`config.mk`:
```
export PLATFORM = asap7
export DESIGN_NAME = hilo_muldiv_unit_flat
export DESIGN_NICKNAME = d
export VERILOG_FILES = /design/src/rtl/hilo_muldiv_if.sv /design/src/rtl/hilo_muldiv_unit.sv /design/src/flat_wrapper.sv
export SDC_FILE = /design/constraint.sdc
export NUM_CORES = 1
export LEC_CHECK = 0
export BUFFER_PORTS_ARGS = -buffer_cell BUFx2_ASAP7_75t_R
export CAP_MARGIN = 20
export CORE_AREA = 1.2 1.2 21.5 29.8
export CORNER = WC
export DETAILED_ROUTE_END_ITERATION = 16
export DIE_AREA = 0 0 22.7 31
export PLACE_DENSITY = 0.84
export SLEW_MARGIN = 20
export SYNTH_ARGS = -nofsm -noshare
export SYNTH_HDL_FRONTEND = slang
export SYNTH_SLANG_ARGS = --single-unit
```
`constraint.sdc`:
```
# times in ps, capacitances in fF
create_clock -name clk -period 1090 [get_ports clk]
set_input_delay 272.5 -clock clk [delete_from_list [all_inputs] [get_ports clk]]
set_output_delay 272.5 -clock clk [all_outputs]
set_load 0.5 [all_outputs]
```
`src/rtl/hilo_muldiv_if.sv`:
```
// Request/response bundle between decode/execute and the HI/LO mul/div unit.
// master drives requests and MT* writes, slave returns busy/done and HI/LO.
interface hilo_muldiv_if #(
    parameter int WIDTH = 32
);
    logic             i_valid;
    logic             i_div;
    logic             i_sign;
    logic [WIDTH-1:0] i_src1;
    logic [WIDTH-1:0] i_src2;
    logic             i_hi_we;
    logic             i_lo_we;
    logic [WIDTH-1:0] i_wdata;
    logic             i_flush;
    logic             o_busy;
    logic             o_done;
    logic [WIDTH-1:0] o_hi;
    logic [WIDTH-1:0] o_lo;

    modport master (
        output i_valid, i_div, i_sign, i_src1, i_src2,
        output i_hi_we, i_lo_we, i_wdata, i_flush,
        input  o_busy, o_done, o_hi, o_lo
    );

    modport slave (
        input  i_valid, i_div, i_sign, i_src1, i_src2,
        input  i_hi_we, i_lo_we, i_wdata, i_flush,
        output o_busy, o_done, o_hi, o_lo
    );
endinterface

```
`src/rtl/hilo_muldiv_unit.sv`:
```
// Iterative shift-add multiplier / restoring divider owning HI and LO.
// One bit per cycle; sign fix-up in a final cycle before HI/LO update.
module hilo_muldiv_unit #(
    parameter int WIDTH = 32
) (
    input  logic         clk,
    input  logic         rst_n,
    hilo_muldiv_if.slave bus
);
    localparam int CW = $clog2(WIDTH);

    localparam logic [1:0] S_IDLE = 2'd0;
    localparam logic [1:0] S_MUL  = 2'd1;
    localparam logic [1:0] S_DIV  = 2'd2;
    localparam logic [1:0] S_FIX  = 2'd3;

    logic [1:0]         state;
    logic [CW-1:0]      cnt;
    logic               is_div;
    logic               s1;
    logic               s2;
    logic [WIDTH-1:0]   a;
    logic [2*WIDTH-1:0] p;
    logic [WIDTH:0]     r;
    logic [WIDTH-1:0]   hi;
    logic [WIDTH-1:0]   lo;
    logic               done;

    logic               neg1;
    logic               neg2;
    logic [WIDTH-1:0]   abs1;
    logic [WIDTH-1:0]   abs2;
    logic [WIDTH:0]     sum;
    logic [2*WIDTH-1:0] p_mul;
    logic [WIDTH:0]     r_sh;
    logic [WIDTH:0]     diff;
    logic               q_bit;
    logic [WIDTH:0]     r_div;
    logic [2*WIDTH-1:0] p_div;
    logic [2*WIDTH-1:0] prod_fix;
    logic [WIDTH-1:0]   quo_fix;
    logic [WIDTH-1:0]   rem_fix;
    logic               last;

    // Operand magnitudes and the per-step mul/div datapath.
    always_comb begin
        neg1  = bus.i_sign & bus.i_src1[WIDTH-1];
        neg2  = bus.i_sign & bus.i_src2[WIDTH-1];
        abs1  = neg1 ? -bus.i_src1 : bus.i_src1;
        abs2  = neg2 ? -bus.i_src2 : bus.i_src2;
        sum   = {1'b0, p[2*WIDTH-1:WIDTH]} + (p[0] ? {1'b0, a} : '0);
        p_mul = {sum, p[WIDTH-1:1]};
        r_sh  = {r[WIDTH-1:0], p[WIDTH-1]};
        diff  = r_sh - {1'b0, a};
        q_bit = ~diff[WIDTH];
        r_div = q_bit ? diff : r_sh;
        p_div = {p[2*WIDTH-1:WIDTH], p[WIDTH-2:0], q_bit};
        last  = (cnt == CW'(WIDTH - 1));
    end

    // Sign correction applied in the FIX cycle; divide by zero forces LO to all-ones.
    always_comb begin
        prod_fix = (s1 ^ s2) ? -p : p;
        if (a == '0)
            quo_fix = '1;
        else
            quo_fix = (s1 ^ s2) ? -p[WIDTH-1:0] : p[WIDTH-1:0];
        rem_fix = s1 ? -r[WIDTH-1:0] : r[WIDTH-1:0];
    end

    // Control FSM, iteration registers, HI/LO and the done pulse.
    always_ff @(posedge clk or negedge rst_n) begin
        if (!rst_n) begin
            state  <= S_IDLE;
            cnt    <= '0;
            is_div <= 1'b0;
            s1     <= 1'b0;
            s2     <= 1'b0;
            a      <= '0;
            p      <= '0;
            r      <= '0;
            hi     <= '0;
            lo     <= '0;
            done   <= 1'b0;
        end else begin
            done <= 1'b0;
            unique case (state)
                S_IDLE: begin
                    if (bus.i_hi_we) hi <= bus.i_wdata;
                    if (bus.i_lo_we) lo <= bus.i_wdata;
                    if (bus.i_valid && !bus.i_flush) begin
                        cnt    <= '0;
                        is_div <= bus.i_div;
                        s1     <= neg1;
                        s2     <= neg2;
                        r      <= '0;
                        a      <= bus.i_div ? abs2 : abs1;
                        p      <= {{WIDTH{1'b0}}, bus.i_div ? abs1 : abs2};
                        state  <= bus.i_div ? S_DIV : S_MUL;
                    end
                end
                S_MUL, S_DIV: begin
                    if (bus.i_flush) begin
                        state <= S_IDLE;
                    end else begin
                        if (state == S_MUL) begin
                            p <= p_mul;
                        end else begin
                            p <= p_div;
                            r <= r_div;
                        end
                        cnt <= cnt + 1'b1;
                        if (last) state <= S_FIX;
                    end
                end
                S_FIX: begin
                    state <= S_IDLE;
                    if (!bus.i_flush) begin
                        done <= 1'b1;
                        if (is_div) begin
                            hi <= rem_fix;
                            lo <= quo_fix;
                        end else begin
                            hi <= prod_fix[2*WIDTH-1:WIDTH];
                            lo <= prod_fix[WIDTH-1:0];
                        end
                    end
                end
                default: state <= S_IDLE;
            endcase
        end
    end

    assign bus.o_busy = (state != S_IDLE);
    assign bus.o_done = done;
    assign bus.o_hi   = hi;
    assign bus.o_lo   = lo;
endmodule
```
`src/flat_wrapper.sv`:
```
// flat-port wrapper written by rule: the top's interface ports become plain ports
module hilo_muldiv_unit_flat 
#(
    parameter int WIDTH = 32
)
  (clk, rst_n, bus_i_valid, bus_i_div, bus_i_sign, bus_i_src1, bus_i_src2, bus_i_hi_we, bus_i_lo_we, bus_i_wdata, bus_i_flush, bus_o_busy, bus_o_done, bus_o_hi, bus_o_lo);
  hilo_muldiv_if #(.WIDTH(WIDTH)) bus_i ();
  input  logic clk;
  input  logic rst_n;
  input wire logic [$bits(bus_i.i_valid)-1:0] bus_i_valid;
  input wire logic [$bits(bus_i.i_div)-1:0] bus_i_div;
  input wire logic [$bits(bus_i.i_sign)-1:0] bus_i_sign;
  input wire logic [$bits(bus_i.i_src1)-1:0] bus_i_src1;
  input wire logic [$bits(bus_i.i_src2)-1:0] bus_i_src2;
  input wire logic [$bits(bus_i.i_hi_we)-1:0] bus_i_hi_we;
  input wire logic [$bits(bus_i.i_lo_we)-1:0] bus_i_lo_we;
  input wire logic [$bits(bus_i.i_wdata)-1:0] bus_i_wdata;
  input wire logic [$bits(bus_i.i_flush)-1:0] bus_i_flush;
  output wire logic [$bits(bus_i.o_busy)-1:0] bus_o_busy;
  output wire logic [$bits(bus_i.o_done)-1:0] bus_o_done;
  output wire logic [$bits(bus_i.o_hi)-1:0] bus_o_hi;
  output wire logic [$bits(bus_i.o_lo)-1:0] bus_o_lo;
  assign bus_i.i_valid = bus_i_valid;
  assign bus_i.i_div = bus_i_div;
  assign bus_i.i_sign = bus_i_sign;
  assign bus_i.i_src1 = bus_i_src1;
  assign bus_i.i_src2 = bus_i_src2;
  assign bus_i.i_hi_we = bus_i_hi_we;
  assign bus_i.i_lo_we = bus_i_lo_we;
  assign bus_i.i_wdata = bus_i_wdata;
  assign bus_i.i_flush = bus_i_flush;
  assign bus_o_busy = bus_i.o_busy;
  assign bus_o_done = bus_i.o_done;
  assign bus_o_hi = bus_i.o_hi;
  assign bus_o_lo = bus_i.o_lo;
  hilo_muldiv_unit #(.WIDTH(WIDTH)) u_core (.clk(clk), .rst_n(rst_n), .bus(bus_i));
endmodule
```
`asap7_excerpts/config.mk`:
```
# Excerpt of asap7/config.mk
# The design's config.mk overrides what is set with ?=.
export DONT_USE_CELLS          = *x1p*_ASAP7* *xp*_ASAP7*
export DONT_USE_CELLS          += SDF* ICG*
export MIN_ROUTING_LAYER       ?= M2
export MIN_CLK_ROUTING_LAYER   ?= M4
export MAX_ROUTING_LAYER       ?= M7
```
`asap7_excerpts/tech.lef`:
```
# Excerpt of asap7/lef/asap7_tech_1x_201209.lef
LAYER M2
  TYPE ROUTING ;
  DIRECTION HORIZONTAL ;
  WIDTH 0.018 ;
  PITCH 0.045 0.036 ;
END M2
LAYER M3
  TYPE ROUTING ;
  DIRECTION VERTICAL ;
  PITCH 0.036 ;
  WIDTH 0.018 ;
END M3
LAYER M4
  TYPE ROUTING ;
  DIRECTION HORIZONTAL ;
  PITCH 0.048 ;
  WIDTH 0.024 ;
END M4
LAYER M5
  TYPE ROUTING ;
  DIRECTION VERTICAL ;
  PITCH 0.048 ;
  WIDTH 0.024 ;
END M5
LAYER M6
  TYPE ROUTING ;
  DIRECTION HORIZONTAL ;
  PITCH 0.064 ;
  WIDTH 0.032 ;
END M6
LAYER M7
  TYPE ROUTING ;
  DIRECTION VERTICAL ;
  PITCH 0.064 ;
  WIDTH 0.032 ;
  TYPE ROUTING ;
  DIRECTION VERTICAL ;
END M7
# Excerpt of asap7/lef/asap7sc7p5t_28_R_1x_220121a.lef
SITE asap7sc7p5t
  CLASS CORE ;
  SIZE 0.054 BY 0.270 ;
END asap7sc7p5t
```
`asap7_excerpts/setRC.tcl`:
```
# Excerpt of asap7/setRC.tcl
# Resistance in kohm and capacitance in fF, per um of wire. Final timing uses extracted values instead.
set_layer_rc -layer M2 -resistance 4.62311E-02 -capacitance 1.84542E-01
set_layer_rc -layer M3 -resistance 3.63251E-02 -capacitance 1.53955E-01
set_layer_rc -layer M4 -resistance 2.03083E-02 -capacitance 1.89434E-01
set_layer_rc -layer M5 -resistance 1.93005E-02 -capacitance 1.71593E-01
set_layer_rc -layer M6 -resistance 1.18619E-02 -capacitance 1.76146E-01
set_layer_rc -layer M7 -resistance 1.25311E-02 -capacitance 1.47030E-01
set_wire_rc -signal -resistance 3.23151E-02 -capacitance 1.73323E-01
set_wire_rc -clock -resistance 5.13971E-02 -capacitance 1.44549E-01
```
`asap7_excerpts/cells.lib`:
```
/* Parts of the Liberty data used for synthesis and timing (excerpt, values as in the source).
   Cells: for some kinds of gate, the type with the most total area after synthesis. Some cells of
   the worst setup path after synthesis are included. Some of that path's arcs have their delay
   table, in full. Of an arc's conditions, only those that set its delay on the path are kept.
   Further tables are examples, with their first few index points only. All files have the units and
   conditions of the first. Other cells, attributes and tables are omitted. */
/* asap7/lib/NLDM/asap7sc7p5t_AO_RVT_SS_nldm_211120.lib.gz */
library (asap7sc7p5t_AO_RVT_SS_nldm_211120) {
  delay_model : table_lookup;
  capacitive_load_unit (1,ff);
  leakage_power_unit : "1pW";
  time_unit : "1ps";
  voltage_unit : "1V";
  input_threshold_pct_fall : 50;
  input_threshold_pct_rise : 50;
  nom_temperature : 100;
  nom_voltage : 0.63;
  output_threshold_pct_fall : 50;
  output_threshold_pct_rise : 50;
  slew_lower_threshold_pct_fall : 10;
  slew_lower_threshold_pct_rise : 10;
  slew_upper_threshold_pct_fall : 90;
  slew_upper_threshold_pct_rise : 90;
  operating_conditions (PVT_0P63V_100C) {
    process : 1;
    temperature : 100;
    voltage : 0.63;
  }
  lu_table_template (delay_template_7x7_x1) {
    variable_1 : input_net_transition;
    variable_2 : total_output_net_capacitance;
  }
  cell (AO21x1_ASAP7_75t_R) {
    area : 0.08748;
    leakage_power () {
      value : 1595.57;
    }
    pin (Y) {
      direction : output;
      function : "(A1 * A2) + (B)";
    }
    pin (A1) {
      direction : input;
      capacitance : 0.514506;
      rise_capacitance : 0.514506;
      fall_capacitance : 0.50706;
    }
    pin (A2) {
      direction : input;
      capacitance : 0.528252;
      rise_capacitance : 0.528014;
      fall_capacitance : 0.528252;
    }
    pin (B) {
      direction : input;
      capacitance : 0.529141;
      rise_capacitance : 0.525341;
      fall_capacitance : 0.529141;
    }
  }
  cell (AO22x1_ASAP7_75t_R) {
    area : 0.13122;
    pin (Y) {
      direction : output;
      function : "(A1 * A2) + (B1 * B2)";
      timing () {
        related_pin : "B1";
        timing_sense : positive_unate;
        timing_type : combinational;
        when : "(!A1 * A2 * B2)";
        cell_fall (delay_template_7x7_x1) {
          index_1 ("5, 10, 20, 40, 80, 160, 320");
          index_2 ("0.72, 1.44, 2.88, 5.76, 11.52, 23.04, 46.08");
          values ( \
            "37.3348, 42.4118, 50.8744, 65.8239, 94.1806, 150.077, 261.527", \
            "38.6059, 43.6592, 52.1315, 67.0825, 95.4325, 151.338, 262.787", \
            "41.4585, 46.5315, 54.9973, 69.9591, 98.3097, 154.228, 265.68", \
            "47.8539, 52.953, 61.3617, 76.3129, 104.683, 160.618, 272.087", \
            "58.5757, 63.8016, 72.3839, 87.403, 115.818, 171.708, 283.161", \
            "73.2411, 78.7312, 87.6876, 102.851, 131.511, 187.557, 298.952", \
            "92.6955, 98.7728, 108.22, 124.109, 152.831, 209.077, 320.967" \
          );
        }
      }
    }
    pin (A1) {
      direction : input;
      capacitance : 0.347415;
      rise_capacitance : 0.347415;
      fall_capacitance : 0.346017;
    }
    pin (A2) {
      direction : input;
      capacitance : 0.380679;
      rise_capacitance : 0.378304;
      fall_capacitance : 0.380679;
    }
    pin (B1) {
      direction : input;
      capacitance : 0.36981;
      rise_capacitance : 0.36981;
      fall_capacitance : 0.365026;
    }
    pin (B2) {
      direction : input;
      capacitance : 0.395381;
      rise_capacitance : 0.395381;
      fall_capacitance : 0.395198;
    }
  }
}
/* asap7/lib/NLDM/asap7sc7p5t_INVBUF_RVT_SS_nldm_220122.lib.gz */
library (asap7sc7p5t_INVBUF_RVT_SS_nldm_211120) {
  cell (BUFx2_ASAP7_75t_R) {
    area : 0.0729;
    leakage_power () {
      value : 1885.9;
    }
    pin (Y) {
      direction : output;
      function : "A";
    }
    pin (A) {
      direction : input;
      capacitance : 0.5065;
      rise_capacitance : 0.5065;
      fall_capacitance : 0.506375;
    }
  }
}
/* asap7/lib/NLDM/asap7sc7p5t_OA_RVT_SS_nldm_211120.lib.gz */
library (asap7sc7p5t_OA_RVT_SS_nldm_211120) {
  cell (OA211x2_ASAP7_75t_R) {
    area : 0.11664;
    leakage_power () {
      value : 2244.72;
    }
    pin (Y) {
      direction : output;
      function : "(A1 * B * C) + (A2 * B * C)";
    }
    pin (A1) {
      direction : input;
      capacitance : 0.452518;
      rise_capacitance : 0.450054;
      fall_capacitance : 0.452518;
    }
    pin (A2) {
      direction : input;
      capacitance : 0.481403;
      rise_capacitance : 0.481403;
      fall_capacitance : 0.480953;
    }
    pin (B) {
      direction : input;
      capacitance : 0.364942;
      rise_capacitance : 0.364942;
      fall_capacitance : 0.359935;
    }
    pin (C) {
      direction : input;
      capacitance : 0.375156;
      rise_capacitance : 0.375156;
      fall_capacitance : 0.368269;
    }
  }
}
/* asap7/lib/NLDM/asap7sc7p5t_SEQ_RVT_SS_nldm_220123.lib */
library (asap7sc7p5t_SEQ_RVT_SS_nldm_220123) {
  power_lut_template (passive_power_template_7x1) {
    variable_1 : input_transition_time;
  }
  cell (DFFASRHQNx1_ASAP7_75t_R) {
    area : 0.37908;
    leakage_power () {
      value : 4004.39;
    }
    pin (QN) {
      direction : output;
      function : "IQN";
    }
    pin (CLK) {
      direction : input;
      capacitance : 0.433982;
      rise_capacitance : 0.433982;
      fall_capacitance : 0.433396;
      internal_power () {
        when : "(!D * !RESETN * !SETN * !QN)";
        rise_power (passive_power_template_7x1) {
          index_1 ("5, 10");
          values ( \
            "0.212268, 0.210696" \
          );
        }
      }
    }
    pin (D) {
      direction : input;
      capacitance : 0.527811;
      rise_capacitance : 0.527811;
      fall_capacitance : 0.521693;
    }
    pin (RESETN) {
      direction : input;
      capacitance : 0.704025;
      rise_capacitance : 0.704025;
      fall_capacitance : 0.701066;
    }
    pin (SETN) {
      direction : input;
      capacitance : 1.02641;
      rise_capacitance : 1.02641;
      fall_capacitance : 1.0259;
    }
    ff (IQN,IQNN) {
      clear : "!SETN";
      clocked_on : "CLK";
      next_state : "!D";
      preset : "!RESETN";
    }
  }
}
/* asap7/lib/NLDM/asap7sc7p5t_SIMPLE_RVT_SS_nldm_211120.lib.gz */
library (asap7sc7p5t_SIMPLE_RVT_SS_nldm_211120) {
  lu_table_template (delay_template_7x7_x1) {
    variable_1 : input_net_transition;
    variable_2 : total_output_net_capacitance;
  }
  cell (NOR2x1_ASAP7_75t_R) {
    area : 0.08748;
    pin (Y) {
      direction : output;
      function : "(!A * !B)";
      timing () {
        related_pin : "B";
        timing_sense : negative_unate;
        timing_type : combinational;
        cell_fall (delay_template_7x7_x1) {
          index_1 ("5, 10, 20, 40, 80, 160, 320");
          index_2 ("0.72, 1.44, 2.88, 5.76, 11.52, 23.04, 46.08");
          values ( \
            "10.1934, 13.9223, 20.9734, 34.9962, 62.8774, 118.555, 229.875", \
            "11.8605, 15.5936, 22.746, 36.7519, 64.6009, 120.45, 231.687", \
            "15.4593, 19.281, 26.4083, 40.5106, 68.3756, 124.102, 235.211", \
            "20.5977, 25.8017, 33.9297, 48.0459, 75.9674, 131.651, 242.712", \
            "27.8939, 35.2207, 46.3748, 63.4005, 91.3216, 146.939, 257.706", \
            "38.4387, 48.4326, 64.1508, 87.6635, 122.453, 178.686, 287.481", \
            "53.7454, 67.3051, 89.0294, 120.683, 169.392, 239.551, 352.34" \
          );
        }
      }
    }
    pin (A) {
      direction : input;
      capacitance : 0.940205;
      rise_capacitance : 0.913092;
      fall_capacitance : 0.940205;
    }
    pin (B) {
      direction : input;
      capacitance : 0.955654;
      rise_capacitance : 0.955654;
      fall_capacitance : 0.953931;
    }
  }
  cell (XNOR2x2_ASAP7_75t_R) {
    area : 0.16038;
    leakage_power () {
      value : 3279.96;
    }
    pin (Y) {
      direction : output;
      function : "(A * B) + (!A * !B)";
    }
    pin (A) {
      direction : input;
      capacitance : 0.902191;
      rise_capacitance : 0.901377;
      fall_capacitance : 0.902191;
    }
    pin (B) {
      direction : input;
      capacitance : 0.858791;
      rise_capacitance : 0.858791;
      fall_capacitance : 0.773648;
    }
  }
}
```
# Word level (Yosys, flattened, before mapping)
# Index checks and enable logic that the tools add are counted.
# classes
mux,36
n_addsub,8
reduce_logical,15
n_eq_ne,12
n_bitwise,4
# op_table
op,n
$mux W32,18
$mux W64,4
$pmux W32 S2,3
$neg A32 Y32,4
$pmux W64 S2,1
$neg A64 Y64,1
$add A32 B33 Y33,1
$sub A33 B32 Y33,1
$logic_not A32 Y1,1
$mux W5,2
$ne A2 B2 Y1 const B,5
$pmux W5 S2,1
$reduce_and A3 Y1,3
$mux W2,4
$reduce_and A4 Y1,2
$pmux W2 S3,1
$reduce_bool A2 Y1,3
$add A5 B1 Y5 const B,1
$eq A5 B5 Y1 const B,1
$eq A2 B2 Y1 const B,2
$ne A2 B1 Y1 const B,2
$reduce_and A2 Y1,2
$ne A3 B2 Y1 const B,1
$and A1 B1 Y1,2
8 further kinds,9
# word_totals
register_bits,203
output_inout_bits,66
inputBits,104
elab_cells,87

# Depth between registers and ports, before layout
# depth
depth_word,6
depth_mapped,17
ltp_nobuf,12

# Least setup slack after synthesis
# No wires, ideal clock.
# synth_path
path_type,register to register
start,register u_core.p[0]
end,register u_core.p[53]
path_buffers,6
period_less_slack_ps,957.7
path_stages_with_launch,18
setup_slack_ps,132.3
arrival_ps,924.5
setup_ps,33.3
required_ps,1056.7
cell_sequence,DFFASRHQNx1 -> BUFx2 -> BUFx2 -> BUFx2 -> BUFx2 -> BUFx2 -> NOR2x1 -> FAx1 -> NOR2x1 -> MAJx2 -> AO22x1 -> OA221x2 -> OA222x2 -> AO21x1 -> AO21x1 -> XOR2x2 -> AO32x1 -> BUFx2
# synth_between
elab_chain_cells,5
# synth_rtl
element,line,rtl
start: declaration,hilo_muldiv_unit.sv:23,logic [2*WIDTH-1:0] p;
start signal: assignment,hilo_muldiv_unit.sv:98,"p <= {{WIDTH{1'b0}}, bus.i_div ? abs1 : abs2};"
start signal: assignment,hilo_muldiv_unit.sv:107,p <= p_mul;
start signal: assignment,hilo_muldiv_unit.sv:109,p <= p_div;
$mux W32,hilo_muldiv_unit.sv:51,"sum = {1'b0, p[2*WIDTH-1:WIDTH]} + (p[0] ? {1'b0, a} : '0);"
$add A32 B33 Y33,hilo_muldiv_unit.sv:51,
$mux W64,hilo_muldiv_unit.sv:106,if (state == S_MUL) begin
$mux W64,hilo_muldiv_unit.sv:103,if (bus.i_flush) begin
$pmux W64 S2,hilo_muldiv_unit.sv:87,unique case (state)
# No other way between the ends. The select of a mux whose other input is x is not followed.
# A chain may end at the register's enable or synchronous reset.

# Worst setup path after layout
# Ends and elaborated chain as after synthesis.

# The excerpt's cells in the synthesized netlist
# synth_cell_usage
lib_cell,n,total_area_um2
DFFASRHQNx1,203,76.953
XNOR2x2,230,36.887
AO21x1,289,25.282
BUFx2,261,19.027
OA211x2,112,13.064
NOR2x1,101,8.835
AO22x1,17,2.231
types not in the excerpt (34),1331,131.847
total,2544,314.126

# Worst setup path after synthesis, arc by arc
# No wires, ideal clock.
# synth_launch
path_type,register to register
launch_clk_at_ps,0.0
# synth_arcs
lib_cell,pins,edges,in_slew_ps,fanout,output_load_fF,cell_delay_ps,out_arrival_ps
DFFASRHQNx1,CLK -> QN,rise -> rise,0.0,1,0.51,71.2,71.2
BUFx2,A -> Y,rise -> rise,26.5,10,7.25,51.9,123.1
BUFx2,A -> Y,rise -> rise,56.8,10,6.30,57.8,180.9
BUFx2,A -> Y,rise -> rise,50.7,10,6.54,57.0,237.9
BUFx2,A -> Y,rise -> rise,52.2,10,6.45,57.1,295.0
BUFx2,A -> Y,rise -> rise,51.6,10,7.38,59.9,354.9
NOR2x1,B -> Y,rise -> fall,58.0,1,1.40,29.7,384.6
FAx1,CI -> CON,fall -> rise,36.8,4,3.91,78.5,463.1
NOR2x1,B -> Y,rise -> fall,140.3,1,0.88,37.9,501.0
MAJx2,C -> Y,fall -> fall,39.1,1,0.37,46.6,547.6
AO22x1,B1 -> Y,fall -> fall,13.8,3,2.24,49.5,597.1
OA221x2,A2 -> Y,fall -> fall,32.3,2,0.96,59.8,656.9
OA222x2,C2 -> Y,fall -> fall,19.1,6,3.28,59.5,716.4
AO21x1,A1 -> Y,fall -> fall,30.6,2,1.42,41.6,758.0
AO21x1,A2 -> Y,fall -> fall,22.1,5,3.90,50.9,808.9
XOR2x2,A -> Y,fall -> rise,45.4,1,0.43,55.7,864.6
AO32x1,A3 -> Y,rise -> rise,13.8,1,0.51,33.7,898.3
BUFx2,A -> Y,rise -> rise,19.0,1,0.53,26.2,924.5
# synth_capture
arrival_ps,924.5
required_ps,1056.7
setup_slack_ps,132.3

==> impl_metrics.json <==
{
  "status": "finished clean",
  "hold_viol": 0,
  "place_inst": 2903,
  "routed_wirelength_mm": 8.84,
  "placed_area_um2": 326,
  "fp.dieW_um": 22.7,
  "arrival_ps": 907,
  "clock_skew_ps": 12.0,
  "h-tree-depth": 1,
  "routed.top_layer": "M6",
  "relSlewSlack_pct": 17.6,
  "drt_iter0_drc": 690,
  "post_cts_resized": 0,
  "post-route-cell-area_um2": 332,
  "vias": 26200,
  "p_leak_nw": 3680,
  "row_count": 105,
  "fin_crit_sh_pct": 75.7,
  "dpl.hpwl_mm": 6.99,
  "die_h_um": 31,
  "cts_buffer_depth": 3,
  "clock-sinks": 203,
  "vias_per_cell": 8.94,
  "rsz0062_at_grt": "false",
  "wl_per_cell_um": 3.02,
  "clock-root-buffer": "BUFx8",
  "seq_area_frac_synth_pct": 24.5,
  "powerDensity_nw_per_um2": 2640,
  "drcViolationCount": 0,
  "grt_overflow": 0,
  "m3_length_mm": 4.56,
  "fin_crit_ps": 825,
  "netSwitchingPower_w": 0.000358,
  "cts_setup_buffers": 0,
  "syn_area_um2": 314,
  "cts.clk_slew.worst_paths_ps": 24,
  "synth_cells": 2544,
  "ys.flop_type": "DFFASRHQNx1",
  "ys_ff_latch": 203,
  "reg2reg_slack_ps": 265,
  "wl_m4_mm": 1.25,
  "gp_congestion": 0.647,
  "slew_violations": 0,
  "coreArea_um2": 574,
  "max_clock_freq_mhz": 1210,
  "drt_pass1_iterations": 5,
  "antenna_cells": 0,
  "cp.required_ps": 1172,
  "p_int_w": 0.000515,
  "cts_tree": "built",
  "p_comb_share_pct": 56.1,
  "clock_latency_ps": 119,
  "hold_path_class": "flip-flop to flip-flop",
  "p_sw_share_pct": 40.9,
  "m2Wirelength_mm": 2.47,
  "crit_end": "u_core.p[53]",
  "critPathLaunchType": "flip-flop",
  "grt_pass1_wl_mm": 12.8,
  "synth.distinct_cells": 41,
  "cts_buffers": 13,
  "cap_viol_max_count": 0,
  "critPathMaxFanout": 11,
  "final_common_cell": "AO21x1",
  "pre_cts_ws_ps": 164,
  "die-area_um2": 704,
  "final.fill_count": 2801,
  "start_util_pct": 54.7,
  "io_buffer_count": 169,
  "postSynthAreaPerCell_um2": 0.123,
  "seqCellArea_um2": 77.0,
  "setup_viol": 0,
  "grt_start_max_net_pins": 78,
  "pwr-share-clk_pct": 15.2,
  "tightestPinTransition_ps": 264,
  "cp-startpoint": "u_core.p[0]",
  "finalPower_w": 0.000877,
  "worstSetupPathType": "flip-flop to flip-flop",
  "area_growth_pct": 5.67,
  "finalWorstSetupSlack_ps": 265,
  "irDropWorstVdd_mv": 1.61,
  "drive_gt1_share_pct": 39.1,
  "finalSetupTns_ps": 0,
  "rr_startpoint": "u_core.p[0]",
  "finalNonFillerCells": 2929,
  "reg2reg_depth": 12,
  "track_usage_pct": 14.4,
  "final_cell_mix": "AO21x1, XNOR2x2, DFFASRHQNx1, TIEHIx1, BUFx2",
  "pin_count": 170,
  "endpoint_kind": "flip-flop",
  "layout.nets": 2820,
  "multiInputGateArea_um2": 209,
  "power_frac_seq_pct": 28.8,
  "rr_endpoint": "u_core.p[53]",
  "yosysWarnings": 1,
  "synthArstFlopShare_pct": 100,
  "ant_nets": 0,
  "grt_pass1_vias": 22500,
  "cts_hold_buf": 0
}
[sequential cells by signal (all words and copies together), names as in the netlist]
signal             flops
u_core.a              32
u_core.bus.o_done      1
u_core.bus.o_hi       32
u_core.bus.o_lo       32
u_core.cnt             5
u_core.is_div          1
u_core.p              64
u_core.r              32
u_core.s1              1
u_core.s2              1
u_core.state           2
[routing by layer]
layer / vias to the layer above / global-route usage (%)
M7: - / 0
M6: 0 / 0
M5: 2 / 5.84
M4: 313 / 3.21
M3: 2504 / 31.1
M2: 14200 / 29.6
M1: 9121 / -
[through the flow]
step | util [%] | hold WS, ps
final | 57.8 | 85.7
after global routing | 57.8 | 88.6
after CTS | 57.6 | 85.6
after detailed placement | 56.8 | 85.8
after global placement | 56.7 | 84.9
after floorplan | - | 79.6
[power groups by stage]
| stage | registers [W] | logic (W) | clock network [W] |
|---|---|---|---|
| finish | 0.000252 | 0.000491 | 0.000133 |
| global route | 0.000254 | 0.000506 | 0.000138 |
| floorplan | 0.000210 | 0.000454 | 0 |
| detailed placement | 0.000253 | 0.000481 | 0 |
| global placement | 0.000251 | 0.000474 | 0 |
| CTS | 0.000250 | 0.000482 | 0.000132 |
[worst min path at each step]
stage,start,endpoint,slack (ps),cells past startpoint
3_3_place_gp,u_core.bus.o_hi[16],u_core.bus.o_hi[16],85,1
4_1_cts,u_core.bus.o_hi[16],u_core.bus.o_hi[16],86,1
3_5_place_dp,u_core.bus.o_hi[16],u_core.bus.o_hi[16],86,1
6_report,u_core.bus.o_hi[16],u_core.bus.o_hi[16],86,1
5_1_grt,u_core.bus.o_hi[16],u_core.bus.o_hi[16],89,1
2_1_floorplan,u_core.bus.o_hi[16],u_core.bus.o_hi[16],80,1
[Yosys cell counts (7+ instances only)]
cell	number	share of area, %
AND2x2	136	3.8
AND3x1	93	2.6
AND4x1	61	2.0
AND5x1	25	0.93
AO211x2	7	0.52
AO21x1	289	8.0
AO221x1	19	0.88
AO22x1	17	0.71
AO31x2	10	0.74
AO32x1	63	2.3
AOI21x1	44	1.6
AOI22x1	10	0.46
BUFx2	261	6.1
DFFASRHQNx1	203	24
INVx1	198	2.8
MAJx2	33	1.4
NAND2x1	103	2.9
NAND3x1	7	0.36
NOR2x1	101	2.8
OA211x2	112	4.2
OA21x2	128	4.2
OA222x2	33	1.8
OAI21x1	39	1.4
OAI22x1	12	0.56
OR2x2	72	2.0
OR3x1	122	3.4
OR4x1	35	1.1
XNOR2x2	230	12
XOR2x2	47	2.4
[area by class of cell]
class                      instances  share of cell area [%]
inverter                         198                    2.63
sequential                       203                    23.2
tap                              210                    1.84
clock inverter                     1                  0.0220
timing repair buffer             215                    5.12
multi-input combinational       1880                    63.1
clock buffer                      19                    1.45
tie                              203                    2.68
[cells by family (layout without fill, tap and decap cells)]
logic type / count (synthesis) / after routing / share of synthesized area, %
XOR/XNOR: 277 / 277 / 14.1
buffers and inverters: 460 / 433 / 8.84
flip-flops: 203 / 203 / 24.5
AND/OR/NAND/NOR: 762 / 762 / 22.2
other: 1 / 203 / 0.0139
AO/OA/AOI/OAI: 806 / 806 / 28.8
adder cells (fa/ha/maj): 35 / 35 / 1.51
[critical path: stages (launching register included)]
cell         delay [ps]
DFFASRHQNx1         153
OR3x1                49
INVx1                22
FAx1                 85
NOR2x1               42
MAJx2                51
AO22x1               54
OA221x2              65
OA222x2              67
AO21x1               47
AO21x1               57
XOR2x2               60
AO32x1               36
(Power assumes the default switching activity.)
